===== src/rtl/sem_ring_pkg.sv =====
// sem_ring_pkg: slot-type codes, injection FSM encoding and the wake-entry
// record shared by the semaphore responder station and its wake FIFO.
package sem_ring_pkg;

  // Ring slot-type codes
  localparam logic [3:0] SLOT_TOKEN = 4'd1;
  localparam logic [3:0] SLOT_NULL  = 4'd7;
  localparam logic [3:0] SLOT_PREQ  = 4'd9;
  localparam logic [3:0] SLOT_PFAIL = 4'd10;
  localparam logic [3:0] SLOT_VREQ  = 4'd11;
  localparam logic [3:0] SLOT_WAKE  = 4'd12;

  // Wake injection FSM states
  typedef enum logic [1:0] {
    ST_IDLE       = 2'd0,
    ST_WAIT_TOKEN = 2'd1,
    ST_WAIT_N     = 2'd2,
    ST_SEND       = 2'd3
  } inj_state_e;

  // One pending wake: which semaphore was released and which core sleeps on it
  typedef struct packed {
    logic [5:0] sem;
    logic [3:0] core;
  } wake_entry_t;

  // Saturating 16-bit increment for the statistics counters
  function automatic logic [15:0] sat_inc16(input logic [15:0] value);
    logic [15:0] result;
    if (value == 16'hFFFF) begin
      result = value;
    end else begin
      result = value + 16'd1;
    end
    return result;
  endfunction

endpackage


===== src/rtl/sem_responder_if.sv =====
// sem_responder_if: ring-side slot bundle of the semaphore responder station.
// The master side (ring) drives the incoming slot and observes the outgoing one;
// the slave side (responder) does the opposite.
interface sem_responder_if;
  logic [31:0] RingIn;
  logic [3:0]  SlotTypeIn;
  logic [3:0]  SrcDestIn;
  logic [31:0] respRingOut;
  logic [3:0]  respSlotTypeOut;
  logic [3:0]  respSrcDestOut;
  logic        respDriveRing;

  modport master (
    output RingIn, SlotTypeIn, SrcDestIn,
    input  respRingOut, respSlotTypeOut, respSrcDestOut, respDriveRing
  );

  modport slave (
    input  RingIn, SlotTypeIn, SrcDestIn,
    output respRingOut, respSlotTypeOut, respSrcDestOut, respDriveRing
  );
endinterface


===== src/rtl/sem_wake_fifo.sv =====
// sem_wake_fifo: small synchronous FIFO of pending wake entries with a
// first-word-fall-through head. DEPTH must be a power of two (>= 2) so the
// pointers wrap naturally. A push into a full FIFO is accepted only when a
// pop happens in the same cycle.
module sem_wake_fifo
  import sem_ring_pkg::*;
#(
  parameter int DEPTH = 4
) (
  input  logic        clk_i,
  input  logic        rst_ni,
  input  logic        push_i,
  input  wake_entry_t data_i,
  input  logic        pop_i,
  output wake_entry_t data_o,
  output logic        full_o,
  output logic        empty_o
);

  localparam int AW = (DEPTH > 1) ? $clog2(DEPTH) : 1;
  localparam logic [AW:0] FULL_COUNT = (AW + 1)'(DEPTH);

  wake_entry_t   mem_q [DEPTH];
  logic [AW-1:0] wr_ptr_q;
  logic [AW-1:0] rd_ptr_q;
  logic [AW:0]   count_q;
  logic          do_push_s;
  logic          do_pop_s;

  assign full_o    = (count_q == FULL_COUNT);
  assign empty_o   = (count_q == '0);
  assign do_pop_s  = pop_i && !empty_o;
  assign do_push_s = push_i && (!full_o || do_pop_s);
  assign data_o    = mem_q[rd_ptr_q];

  // Storage array write; contents need no reset since count_q qualifies them
  always_ff @(posedge clk_i) begin
    if (do_push_s) begin
      mem_q[wr_ptr_q] <= data_i;
    end
  end

  // Pointer and occupancy bookkeeping
  always_ff @(posedge clk_i or negedge rst_ni) begin
    if (!rst_ni) begin
      wr_ptr_q <= '0;
      rd_ptr_q <= '0;
      count_q  <= '0;
    end else begin
      if (do_push_s) begin
        wr_ptr_q <= wr_ptr_q + AW'(1'b1);
      end
      if (do_pop_s) begin
        rd_ptr_q <= rd_ptr_q + AW'(1'b1);
      end
      case ({do_push_s, do_pop_s})
        2'b10:   count_q <= count_q + (AW + 1)'(1'b1);
        2'b01:   count_q <= count_q - (AW + 1)'(1'b1);
        default: count_q <= count_q;
      endcase
    end
  end

endmodule


===== src/rtl/sem_responder.sv =====
// sem_responder: central semaphore responder on the slot ring.
// Snoops Preq/Pfail/Vreq slots, keeps owner and waiter tables for 64
// semaphores, turns refused Preqs into Pfail, and injects Wake slots for the
// recorded waiter when a semaphore is released (joining the token train).
// Optional build macro SEM_RESP_STATS_EN enables the grant/fail counters;
// without it both counters read 16'h0000.
module sem_responder
  import sem_ring_pkg::*;
#(
  parameter logic [3:0] MY_ID      = 4'd15,
  parameter int         WAKE_DEPTH = 4
) (
  input  logic                  clock,
  input  logic                  reset,
  sem_responder_if.slave        ring,
  output logic                  respWaiting,
  output logic                  wakeOverflow,
  output logic [15:0]           grantCount,
  output logic [15:0]           failCount
);

  // Semaphore tables, one entry per semaphore number
  logic [63:0]      held_q;
  logic [63:0][3:0] owner_core_q;
  logic [63:0]      waiter_valid_q;
  logic [63:0][3:0] waiter_core_q;

  // Injection FSM
  inj_state_e state_q;
  logic [7:0] burst_q;
  logic       resp_waiting_q;
  logic       wake_overflow_q;

  // Decode of the current slot
  logic [5:0]  sem_s;
  logic        from_me_s;
  logic        is_preq_s;
  logic        is_pfail_s;
  logic        is_vreq_s;
  logic        token_s;
  logic        grant_s;
  logic        fail_s;
  logic        record_waiter_s;
  logic        release_s;
  logic        push_req_s;
  logic        pop_s;
  logic        overflow_s;
  wake_entry_t push_entry_s;
  wake_entry_t head_entry_s;
  logic        fifo_full_s;
  logic        fifo_empty_s;

  // Ring outputs
  logic [31:0] ring_out_s;
  logic [3:0]  type_out_s;
  logic [3:0]  sd_out_s;
  logic        drive_s;

  assign sem_s      = ring.RingIn[5:0];
  assign from_me_s  = (ring.SrcDestIn == MY_ID);
  assign is_preq_s  = (ring.SlotTypeIn == SLOT_PREQ)  && !from_me_s;
  assign is_pfail_s = (ring.SlotTypeIn == SLOT_PFAIL) && !from_me_s;
  assign is_vreq_s  = (ring.SlotTypeIn == SLOT_VREQ)  && !from_me_s;
  assign token_s    = (ring.SlotTypeIn == SLOT_TOKEN);

  // Semaphores are non-reentrant: any Preq on a held semaphore fails
  assign grant_s         = is_preq_s && !held_q[sem_s];
  assign fail_s          = is_preq_s &&  held_q[sem_s];
  assign record_waiter_s = fail_s || is_pfail_s;
  assign release_s       = is_vreq_s && held_q[sem_s] &&
                           (ring.SrcDestIn == owner_core_q[sem_s]);
  assign push_req_s      = release_s && waiter_valid_q[sem_s];
  assign pop_s           = (state_q == ST_SEND);
  assign overflow_s      = push_req_s && fifo_full_s && !pop_s;

  assign push_entry_s.sem  = sem_s;
  assign push_entry_s.core = waiter_core_q[sem_s];

  sem_wake_fifo #(
    .DEPTH (WAKE_DEPTH)
  ) u_wake_fifo (
    .clk_i   (clock),
    .rst_ni  (reset),
    .push_i  (push_req_s),
    .data_i  (push_entry_s),
    .pop_i   (pop_s),
    .data_o  (head_entry_s),
    .full_o  (fifo_full_s),
    .empty_o (fifo_empty_s)
  );

  // Owner and waiter table updates from snooped Preq/Pfail/Vreq slots
  always_ff @(posedge clock or negedge reset) begin
    if (!reset) begin
      held_q         <= '0;
      owner_core_q   <= '0;
      waiter_valid_q <= '0;
      waiter_core_q  <= '0;
    end else begin
      if (grant_s) begin
        held_q[sem_s]       <= 1'b1;
        owner_core_q[sem_s] <= ring.SrcDestIn;
      end else if (release_s) begin
        held_q[sem_s] <= 1'b0;
      end
      // Last failer wins; the waiter is consumed on release even if the wake is dropped
      if (record_waiter_s) begin
        waiter_valid_q[sem_s] <= 1'b1;
        waiter_core_q[sem_s]  <= ring.SrcDestIn;
      end else if (release_s) begin
        waiter_valid_q[sem_s] <= 1'b0;
      end
    end
  end

  // Sticky flag for a wake lost to a full FIFO
  always_ff @(posedge clock or negedge reset) begin
    if (!reset) begin
      wake_overflow_q <= 1'b0;
    end else if (overflow_s) begin
      wake_overflow_q <= 1'b1;
    end
  end

  // Wake injection FSM: wait for the token, ride behind the train, then send
  always_ff @(posedge clock or negedge reset) begin
    if (!reset) begin
      state_q        <= ST_IDLE;
      burst_q        <= 8'd0;
      resp_waiting_q <= 1'b0;
    end else begin
      case (state_q)
        ST_IDLE: begin
          if (!fifo_empty_s) begin
            state_q        <= ST_WAIT_TOKEN;
            resp_waiting_q <= 1'b1;
          end
        end
        ST_WAIT_TOKEN: begin
          if (token_s) begin
            resp_waiting_q <= 1'b0;
            if (ring.RingIn[7:0] == 8'd0) begin
              state_q <= ST_SEND;
            end else begin
              burst_q <= ring.RingIn[7:0];
              state_q <= ST_WAIT_N;
            end
          end
        end
        ST_WAIT_N: begin
          // Leave once the decremented length reaches 1 so the Wake lands
          // exactly burstLength slots after the token
          burst_q <= burst_q - 8'd1;
          if (burst_q <= 8'd2) begin
            state_q <= ST_SEND;
          end
        end
        ST_SEND: begin
          state_q <= ST_IDLE;
        end
        default: begin
          state_q        <= ST_IDLE;
          resp_waiting_q <= 1'b0;
        end
      endcase
    end
  end

  // Ring output selection: Wake injection, token join, orphan reclaim, Pfail, else pass
  always_comb begin
    ring_out_s = ring.RingIn;
    type_out_s = ring.SlotTypeIn;
    sd_out_s   = ring.SrcDestIn;
    drive_s    = 1'b0;
    if (!reset) begin
      drive_s = 1'b0;
    end else if (state_q == ST_SEND) begin
      ring_out_s = {26'b0, head_entry_s.sem};
      type_out_s = SLOT_WAKE;
      sd_out_s   = head_entry_s.core;
      drive_s    = 1'b1;
    end else if ((state_q == ST_WAIT_TOKEN) && token_s) begin
      ring_out_s = ring.RingIn + 32'd1;
      drive_s    = 1'b1;
    end else if (from_me_s && (ring.SlotTypeIn == SLOT_WAKE)) begin
      type_out_s = SLOT_NULL;
      drive_s    = 1'b1;
    end else if (fail_s) begin
      type_out_s = SLOT_PFAIL;
      drive_s    = 1'b1;
    end else begin
      drive_s = 1'b0;
    end
  end

  assign ring.respRingOut     = ring_out_s;
  assign ring.respSlotTypeOut = type_out_s;
  assign ring.respSrcDestOut  = sd_out_s;
  assign ring.respDriveRing   = drive_s;
  assign respWaiting          = resp_waiting_q;
  assign wakeOverflow         = wake_overflow_q;

`ifdef SEM_RESP_STATS_EN
  logic [15:0] grant_count_q;
  logic [15:0] fail_count_q;

  // Saturating Preq grant/fail statistics
  always_ff @(posedge clock or negedge reset) begin
    if (!reset) begin
      grant_count_q <= 16'h0000;
      fail_count_q  <= 16'h0000;
    end else begin
      if (grant_s) begin
        grant_count_q <= sat_inc16(grant_count_q);
      end
      if (fail_s) begin
        fail_count_q <= sat_inc16(fail_count_q);
      end
    end
  end

  assign grantCount = grant_count_q;
  assign failCount  = fail_count_q;
`else
  assign grantCount = 16'h0000;
  assign failCount  = 16'h0000;
`endif

endmodule


===== src/flat_wrapper.sv =====
// flat-port wrapper written by rule: the top's interface ports become plain ports
module sem_responder_flat import sem_ring_pkg::*;
#(
  parameter logic [3:0] MY_ID      = 4'd15,
  parameter int         WAKE_DEPTH = 4
)
  (clock, reset, respWaiting, wakeOverflow, grantCount, failCount, ring_RingIn, ring_SlotTypeIn, ring_SrcDestIn, ring_respRingOut, ring_respSlotTypeOut, ring_respSrcDestOut, ring_respDriveRing);
  sem_responder_if ring_i ();
  input  logic clock;
  input  logic reset;
  output logic respWaiting;
  output logic wakeOverflow;
  output logic [15:0] grantCount;
  output logic [15:0] failCount;
  input wire logic [$bits(ring_i.RingIn)-1:0] ring_RingIn;
  input wire logic [$bits(ring_i.SlotTypeIn)-1:0] ring_SlotTypeIn;
  input wire logic [$bits(ring_i.SrcDestIn)-1:0] ring_SrcDestIn;
  output wire logic [$bits(ring_i.respRingOut)-1:0] ring_respRingOut;
  output wire logic [$bits(ring_i.respSlotTypeOut)-1:0] ring_respSlotTypeOut;
  output wire logic [$bits(ring_i.respSrcDestOut)-1:0] ring_respSrcDestOut;
  output wire logic [$bits(ring_i.respDriveRing)-1:0] ring_respDriveRing;
  assign ring_i.RingIn = ring_RingIn;
  assign ring_i.SlotTypeIn = ring_SlotTypeIn;
  assign ring_i.SrcDestIn = ring_SrcDestIn;
  assign ring_respRingOut = ring_i.respRingOut;
  assign ring_respSlotTypeOut = ring_i.respSlotTypeOut;
  assign ring_respSrcDestOut = ring_i.respSrcDestOut;
  assign ring_respDriveRing = ring_i.respDriveRing;
  sem_responder #(.MY_ID(MY_ID), .WAKE_DEPTH(WAKE_DEPTH)) u_core (.clock(clock), .reset(reset), .ring(ring_i), .respWaiting(respWaiting), .wakeOverflow(wakeOverflow), .grantCount(grantCount), .failCount(failCount));
endmodule

===== config.mk =====
export PLATFORM = asap7
export DESIGN_NAME = sem_responder_flat
export DESIGN_NICKNAME = d
export VERILOG_FILES = /design/src/rtl/sem_ring_pkg.sv /design/src/rtl/sem_responder_if.sv /design/src/rtl/sem_wake_fifo.sv /design/src/rtl/sem_responder.sv /design/src/flat_wrapper.sv
export SDC_FILE = /design/constraint.sdc
export NUM_CORES = 1
export LEC_CHECK = 0
export BUFFER_PORTS_ARGS = -buffer_cell BUFx2_ASAP7_75t_R
export CAP_MARGIN = 10
export CORE_UTILIZATION = 55
export CORNER = TC
export DETAILED_ROUTE_END_ITERATION = 16
export PLACE_DENSITY = 0.71
export SKIP_CTS_REPAIR_TIMING = 1
export SLEW_MARGIN = 40
export SYNTH_ARGS = -nofsm -noshare
export SYNTH_HDL_FRONTEND = slang
export SYNTH_SLANG_ARGS = --single-unit

===== constraint.sdc =====
# times in ps, capacitances in fF
create_clock -name clock -period 820 [get_ports clock]
set_input_delay 164 -clock clock [delete_from_list [all_inputs] [get_ports clock]]
set_output_delay 164 -clock clock [all_outputs]
set_load 5 [all_outputs]

; ---- Yosys cells after proc, flatten, opt, wreduce, memory -nomap -nowiden
; Memory sizes are Yosys's and may differ from the RTL's.
; Index checks and enable logic that the tools add are counted.
[classes]
bitwise = 5
eq_ne = 17
n_mux = 47
n_reduce_logical = 33
n_lt_le_gt_ge = 3
add_sub_neg = 6
[op_table]
columns = op, count
row1 = $bwmux W256, 2
row2 = $mux W64, 4
row3 = $and A64 B64 Y64, 2
row4 = $or A64 B64 Y64, 2
row5 = $mux W32, 3
row6 = $not A64 Y64, 1
row7 = $bmux W4 S6, 2
row8 = $mux W4, 10
row9 = $add A32 B1 Y32 const B, 1
row10 = $demux W4 S6, 1
row11 = $eq A4 B4 Y1 const B, 5
row12 = $mux W8, 2
row13 = $pmux W8 S2, 1
row14 = $logic_and A1 B1 Y1, 15
row15 = $mux W1, 13
row16 = $bmux W1 S6, 2
row17 = $reduce_bool A2 Y1, 5
row18 = $reduce_and A3 Y1, 3
row19 = $le A8 B2 Y1 const B, 1
row20 = $logic_not A8 Y1, 1
row21 = $pmux W2 S4, 1
row22 = $sub A8 B1 Y8 const B, 1
row23 = $lt A6 B7 Y1 const B, 1
row24 = $demux W1 S6, 1
row25 = 18 further kinds, 31
[totals]
mem_count = 1
reg_bits = 659
output_inout_bits = 75
mem_bits_rw = 40
elab_cells = 249
in_bits = 42
[memory_table]
columns = name, depth, width, rd, rd_clocked_by_memory_dff, write_ports, line
row1 = u_core.u_wake_fifo.mem_q, 4, 10, 1, 0, 1, sem_wake_fifo.sv:23  ; wake_entry_t mem_q [DEPTH];

; ---- Depth between registers and ports, before layout
; Gate-level depths: netlist (run 1).
[depth]
depth_word = 9
depth_mapped = 16
ltp_nobuf = 10

; ---- Hierarchy
; From an unflattened synthesis (run 1), not the netlist that was laid out.
[hier_totals]
cells_unflattened = 4022
area_unflattened_um2 = 569.043
[by_module_without_submodules]
columns = module, area_per_inst_um2, seq_area_each_um2, n_inst, cells_each
row1 = sem_responder, 535.757, 247.160, 1, 3767
row2 = sem_wake_fifo, 33.286, 14.318, 1, 255

; ---- Worst setup path after synthesis (run 1)
; Ideal clock, no wire load.
[synth_timing]
path_type = in2out
from = input port ring_RingIn[3]
to = output port ring_respRingOut[27]
stages = 11
path_buffers = 3
slack_ps = 102.6
arrival_ps = 553.4
t_required_ps = 656.0
cell_sequence = BUFx2 -> BUFx2 -> AND3x1 -> BUFx2 -> AND5x1 -> AND3x1 -> AND3x1 -> AND2x2 -> AND5x1 -> XOR2x2 -> AND2x2
[synth_via]
elab_chain_cells = 4
[synth_lines]
columns = element, line
row1 = "start, declared", flat_wrapper.sv:15  ; input wire logic [$bits(ring_i.RingIn)-1:0] ring_RingIn;
row2 = $add A32 B1 Y32, sem_responder.sv:183  ; ring_out_s = ring.RingIn + 32'd1;
row3 = $mux W32, sem_responder.sv:182  ; end else if ((state_q == ST_WAIT_TOKEN) && token_s) begin
row4 = $mux W32, sem_responder.sv:177  ; end else if (state_q == ST_SEND) begin
row5 = $mux W32, sem_responder.sv:175  ; if (!reset) begin
row6 = "end, declared", flat_wrapper.sv:18  ; output wire logic [$bits(ring_i.respRingOut)-1:0] ring_respRingOut;
; Every way passes these cells.

; ---- Worst setup path after layout (run 1)
[layout_timing]
from = input port ring_RingIn[1]
to = output port ring_respSlotTypeOut[1]
[layout_via]
elab_chain_cells = 8
[layout_lines]
columns = element, line
row1 = $bmux W1 S6, sem_responder.sv:68  ; assign fail_s = is_preq_s && held_q[sem_s];
row2 = $mux W1 (not written as such), sem_responder.sv:68
row3 = $logic_and A1 B1 Y1, sem_responder.sv:68
row4 = $mux W4, sem_responder.sv:188  ; end else if (fail_s) begin
row5 = $mux W4, sem_responder.sv:185  ; end else if (from_me_s && (ring.SlotTypeIn == SLOT_WAKE)) begin
row6 = $mux W4, sem_responder.sv:182
row7 = $mux W4, sem_responder.sv:177
row8 = $mux W4, sem_responder.sv:175
row9 = "end, declared", flat_wrapper.sv:19  ; output wire logic [$bits(ring_i.respSlotTypeOut)-1:0] ring_respSlotTypeOut;
; Every way passes these cells. The select of a mux whose other input is x is not followed.

==> out/results.tsv, run 1 <==
metric	value	unit
worst hold path class	flip-flop to flip-flop	
total track usage	0.158	
detailed-route wire length per cell	3.21	um
worst setup path startpoint	ring_RingIn[1]	
M4 Usage GRT	0.0493	
post-route ant nets	0	
n_diodes	0	
post-layout net count	4547	
Crit path required time	656	ps
Residual DRC	0	
Setup crit start kind	input port	
vias in the first global route	35600	
Finished Core Util	0.608	
Hold Worst Slack	55.3	ps
Yosys cell types	52	
placement row count	118	
H-tree levels	2	
Starting Density	0.554	
1st-iter DRT viols	1138	
Leak	493	nW
Worst path slowest cell	NAND2x1	
status	complete, no violations	
Tot Pwr	2.09	mW
Synth Instances	3899	
worst slew pin tran	183	ps
# clock sinks	699	
area of placed instances	599	um2
Num CTS Buffers	40	
Max rail drop VDD	0.00368	V
Mapped Avg Cell Area	0.145	um2
clock buffer depth	3	
CTS tree	done	
crit path buf inv count	3	
Synth Cell Area	566	um2
drt total wl	15.5	mm
Layout area overhead	9.57	%
Synthesis Warnings	1	
clock transition at the registers of the reported paths	16	ps
total die area	1160	um2
crit path capture type	output port	
final setup skew	12.1	ps
DP Cell Count	4744	
critical path cell sequence	BUFx8 -> INVx4 -> NAND2x1 -> OA22x2 -> AO32x1 -> OAI21x1 -> OA211x2 -> AND4x1 -> OR2x2 -> AO21x1 -> AND2x2 -> BUFx2	
total gr overflow	0	
post-layout min period	782	ps
sequential cell area fraction in the yosys report	0.462	
critical path's largest stage delay	67	ps
DRT Pass-1 Iters	7	
Setup-failing EPs final	0	
CORE AREA	1020	um2
post-route setup slack	38.1	ps
period utilization	0.954	
Die Y	34.1	um
critical path arrival	618	ps
Clock Root Buffer	BUFx8	
GR peak layer	M2	
commonest non-fill, non-tap cells in the layout	DFFASRHQNx1, TIEHIx1, AO21x1, NOR2x1, OR3x1	
die width	34.1	um
Pwr per Cell Area	3380	nW/um2
share of post-route cells with drive strength above 1	0.222	
ys flop type	DFFASRHQNx1	
DP Worst Slack	55.4	ps
reg-to-reg critical path startpoint	u_core.held_q[26]	
Setup CP Type	input port to output port	
CP max FO	40	
Design Area, Final	620	um2
Fin Setup TNS	0	ps
Pins Over Slew Limit	0	
Post-synth ARST share	0.943	
HPWL Detailed	10.4	mm
#FFs+latches synth	699	
DR vias	42200	
port bufs	84	
slew margin rel.	0.427	
FMAX	1280	MHz
Max Cap Viol	0	
Non-Filler Instances	4830	
Vias/cell	8.73	
pin count of the biggest net entering global routing	149	
M2 Resource Use GR	0.373	
RSZ-0062 raised after global routing	false	
worst-skew pair later-pin latency	102	ps
first-pass GRT wire length	22.5	mm
Layout fillers	5328	
crit-path leading delay family	simple AND/OR/NAND/NOR gates	
M3 global-route usage	0.327	
io pins	117	
GPL Wtd Cong	0.606	
final hold violation count	0	
min-delay src	u_core.u_wake_fifo.mem_q[2][2]	
[Yosys cell counts, drive strengths merged, types with 17 or more instances]
master	count	share of area
AO221	32	0.0082
OA211	129	0.027
OR3	258	0.040
XOR2	21	0.0060
AND3	147	0.024
OAI22	104	0.027
AND4	63	0.011
OA21	217	0.039
DFFHQN	40	0.021
OA22	26	0.0067
OA222	18	0.0056
AND2	175	0.027
AO21	400	0.062
NAND2	247	0.038
AO32	17	0.0035
OR2	42	0.0065
BUF	343	0.049
NOR2	344	0.053
DFFASRHQN	659	0.44
OR4	24	0.0043
OAI21	177	0.036
INV	248	0.019
AOI21	54	0.011
[power by group]
group	internal, mW	switching (mW)
logic	0.150	0.229
registers	0.901	0.0421
clock network	0.398	0.374
[worst register-to-register path: stages, from the launching register on]
cell and delay (ps):
DFFASRHQNx1 67, NAND2x1 15, OA211x2 40, OA33x2 41, AO221x1 38, OA31x2 34, OA211x2 45, OR3x1 76
BUFx10 66, OR2x2 89, NAND2x1 20, OA21x2 23
[path summary, 6_finish.rpt]
path / endpoint / slack [ps] / cells after the start
hold reg to reg: u_core.u_wake_fifo.mem_q[2][2] / 55 / 1
hold / removal: u_core.u_wake_fifo.mem_q[2][2] / 55 / 1
setup / recovery: ring_respSlotTypeOut[1] / 38 / 12
min in group asynchronous: u_core.waiter_core_q[82] / 62 / 1
setup reg to reg: u_core.owner_core_q[244] / 244 / 11
max in group asynchronous: u_core.waiter_core_q[9] / 356 / 9
[layer usage]
layer,share of wire,routed length [um]
M7,0,0
M6,0.0015,24
M5,0.022,344
M4,0.16,2550
M3,0.50,7760
M2,0.31,4840
[cells by family (layout without fill, tap and decap cells)]
logic type      after synthesis  in the layout  synth area share
compound gates             1254           1254             0.251
buf+inv                     591            537            0.0678
simple gates               1320           1320             0.210
flops                       699            699             0.462
xor+xnor                     33             33           0.00938
other cells                   2            691          0.000155
[flip-flops by register name, summed over array words and instances (netlist names), 3 cells and up]
| register | flops |
|---|---|
| u_core.owner_core_q | 256 |
| u_core.waiter_core_q | 256 |
| u_core.held_q | 64 |
| u_core.waiter_valid_q | 64 |
| u_core.u_wake_fifo.mem_q | 40 |
| u_core.burst_q | 8 |
| u_core.u_wake_fifo.count_q | 3 |
[cell type report]
type	count	area, um2	share of cell area
clock inverter	14	1.55	0.00249
multi-input combinational	2607	266	0.429
tie	691	30.2	0.0488
sequential	699	261	0.422
inverter	248	11.0	0.0177
timing repair buffer	218	26.0	0.0419
clock buffer	57	15.3	0.0246
tap	296	8.63	0.0139
Note: power is estimated with default switching activity, not from simulation.
==> run 2, diff against run 1 <==
--- a/config.mk
+++ b/config.mk
@@ -10,7 +10,7 @@
 export CORE_UTILIZATION = 55
 export CORNER = TC
 export DETAILED_ROUTE_END_ITERATION = 16
-export PLACE_DENSITY = 0.71
+export PLACE_DENSITY = 0.74
 export SKIP_CTS_REPAIR_TIMING = 1
 export SLEW_MARGIN = 40
 export SYNTH_ARGS = -nofsm -noshare
==> constraint.sdc (replaced) <==
# times in ps, capacitances in fF
create_clock -name clock -period 680 [get_ports clock]
set_input_delay 136 -clock clock [delete_from_list [all_inputs] [get_ports clock]]
set_output_delay 136 -clock clock [all_outputs]
set_load 5 [all_outputs]
==> run 2 against run 1 <==
  * Wire length decreased by 0.97%
  * First-iteration DRC count increased by 17%
  * Critical path type unchanged
  * Sequential power increased by 21%
  * Cell count increased by 0.56%
  * Die area unchanged
  * Hold slack got worse by 22 ps
  * Clock skew increased by 2.0 ps
  * Register-to-register slack got worse by 150 ps
  * Critical path depth increased by 1
==> out/results.tsv, run 2 (synthesized netlist as in run 1, its figures left out) <==
metric	value	unit	change
H-tree levels	2		unchanged
critical path arrival	539	ps	was 618 ps
HPWL Detailed	10.4	mm	about the same
Pwr per Cell Area	4030	nW/um2	was 3380 nW/um2
Pins Over Slew Limit	0		unchanged
multi-input combinational cell area	266	um2	about the same
Vias/cell	8.71		was 8.73
critical path's largest stage delay	43	ps	was 67 ps
worst slew pin tran	213	ps	was 183 ps
worst setup path startpoint	ring_RingIn[1]		unchanged
first-pass GRT wire length	22.2	mm	was 22.5 mm
critical path cell sequence	BUFx8 -> BUFx12f -> AND2x2 -> AO21x1 -> OA22x2 -> AOI221x1 -> OA31x2 -> OA211x2 -> AND4x1 -> OR2x2 -> AO21x1 -> AND2x2 -> BUFx2		was BUFx8 -> INVx4 -> NAND2x1 -> OA22x2 -> AO32x1 -> OAI21x1 -> OA211x2 -> AND4x1 -> OR2x2 -> AO21x1 -> AND2x2 -> BUFx2
crit path to	ring_respSlotTypeOut[1]		unchanged
post-route setup slack	5.06	ps	was 38.1 ps
drt total wl	15.4	mm	was 15.5 mm
crit-path leading delay family	compound AO/OA/AOI/OAI gates		was simple AND/OR/NAND/NOR gates
pin count of the biggest net entering global routing	120		was 149
worst hold path class	input port to async pin		was flip-flop to flip-flop
Layout area overhead	9.99	%	was 9.57%
Fin Setup TNS	0	ps	unchanged
Net Sw Frac	0.307		was 0.308
vias in the first global route	35700		was 35,600
Hold Worst Slack	33.0	ps	was 55.3 ps
slew margin rel.	0.333		was 0.427
1st-iter DRT viols	1328		was 1,138
Comb pwr share	0.182		was 0.181
reg-to-reg critical path startpoint	u_core.held_q[18]		was u_core.held_q[26]
GPL Wtd Cong	0.615		was 0.606
Residual DRC	0		unchanged
CORE AREA	1020	um2	unchanged
Int Pwr	1.74	mW	was 1.45 mW
DP Worst Slack	8.95	ps	was 55.4 ps
crit path capture type	output port		unchanged
placement row count	118		unchanged
FMAX	1480	MHz	
clock transition at the registers of the reported paths	16	ps	about the same
RSZ-0062 raised after global routing	true		was false
detailed-route wire length per cell	3.16	um	was 3.21 um
CP max FO	35		was 40
FF-to-FF path depth	11		unchanged
DRT Pass-1 Iters	4		was 7
Clock Root Buffer	BUFx8		unchanged
post-layout net count	4574		was 4,547
# clock sinks	699		unchanged
clock power share	0.364		was 0.369
period utilization	0.993		
Leak	498	nW	was 493 nW
register area	261	um2	unchanged
Max Cap Viol	0		unchanged
Max rail drop VDD	0.00346	V	was 0.00368 V
Flop pwr share	0.454		was 0.450
biggest regs	u_core.owner_core_q: 256 flops, u_core.waiter_core_q: 256 flops		unchanged
n_diodes	0		unchanged
Crit path required time	544	ps	was 656 ps
Setup crit start kind	input port		unchanged
final setup skew	14.2	ps	was 12.1 ps
Setup-failing EPs final	0		unchanged
CTS tree	done		unchanged
total gr overflow	0		unchanged
DR vias	42300		was 42,200
crit path buf inv count	3		unchanged
commonest non-fill, non-tap cells in the layout	DFFASRHQNx1, TIEHIx1, AO21x1, NOR2x1, OR3x1		unchanged
Worst path slowest cell	AND4x1		was NAND2x1
total track usage	0.155		was 0.158
post-route ant nets	0		unchanged
P_sw	771	uW	was 645 uW
share of post-route cells with drive strength above 1	0.227		was 0.222
R2R setup slack	96	ps	was 244 ps
io pins	117		unchanged
Starting Density	0.554		unchanged
worst-skew pair later-pin latency	106	ps	was 102 ps
total die area	1160	um2	unchanged
Layout fillers	5327		was 5,328
post-layout min period	675	ps	
final hold violation count	0		unchanged
Die Y	34.1	um	unchanged
status	complete, no violations		unchanged
Num CTS Buffers	39		was 40
Setup CP Type	input port to output port		unchanged
Worst path depth	13		was 12
capturing point of the worst reg2reg path	u_core.waiter_core_q[33]		was u_core.owner_core_q[244]
port bufs	84		unchanged
Tot Pwr	2.51	mW	was 2.09 mW
die width	34.1	um	unchanged
clock buffer depth	3		unchanged
[run 2: cell type report]
class                   instances  share of cell area
well taps                     296              0.0139
clock inverters                10             0.00202
flip-flops and latches        699               0.420
tie cells                     691              0.0486
multi-input cells            2607               0.427
clock buffers                  60              0.0242
repair buffers                246              0.0459
inverters                     248              0.0178
[run 2: power groups by stage]
stage	registers [mW]	clock network, mW	logic (mW)
after floorplan	1.15	0	0.361
after global placement	1.17	0	0.433
after detailed placement	1.17	0	0.438
after CTS	1.14	0.906	0.438
after global routing	1.14	0.942	0.473
final	1.14	0.913	0.457
[run 2: worst min-delay path by stage]
stage                                      to  slack [ps]  depth (start not counted)
2_1_floorplan  u_core.u_wake_fifo.mem_q[2][1]          54                          1
3_3_place_gp   u_core.u_wake_fifo.mem_q[2][1]          55                          1
3_5_place_dp   u_core.u_wake_fifo.mem_q[2][1]          55                          1
4_1_cts              u_core.waiter_core_q[96]          29                          1
5_1_grt              u_core.waiter_core_q[96]          29                          1
6_report             u_core.waiter_core_q[96]          33                          1
[run 2: routing by layer]
metal	part of all wire	wire length (um)	global-route usage	up-vias
M7	0	0	0	-
M6	0.0014	21	0.000638	0
M5	0.026	401	0.0259	16
M4	0.17	2670	0.0562	392
M3	0.49	7460	0.311	4073
M2	0.31	4830	0.370	23700
M1	-	-	-	14100
[run 2: worst reg2reg max path, stage delays in order (launching register included)]
cell	delay (ps)
DFFASRHQNx1	68
NAND2x1	13
OA211x2	38
OR4x1	37
AO221x1	35
OA31x2	31
OA211x2	49
AND3x1	30
OAI21x1	45
BUFx24	51
NOR2x1	132
OA21x2	40
[run 2: stage by stage]
step                      utilization  area [um2]  cells
final                           0.610         622   4857
after global routing            0.610         622   4857
after CTS                       0.604         616   4840
after detailed placement        0.588         600   4770
after global placement          0.587         599   4768
after floorplan                     -         596   4588
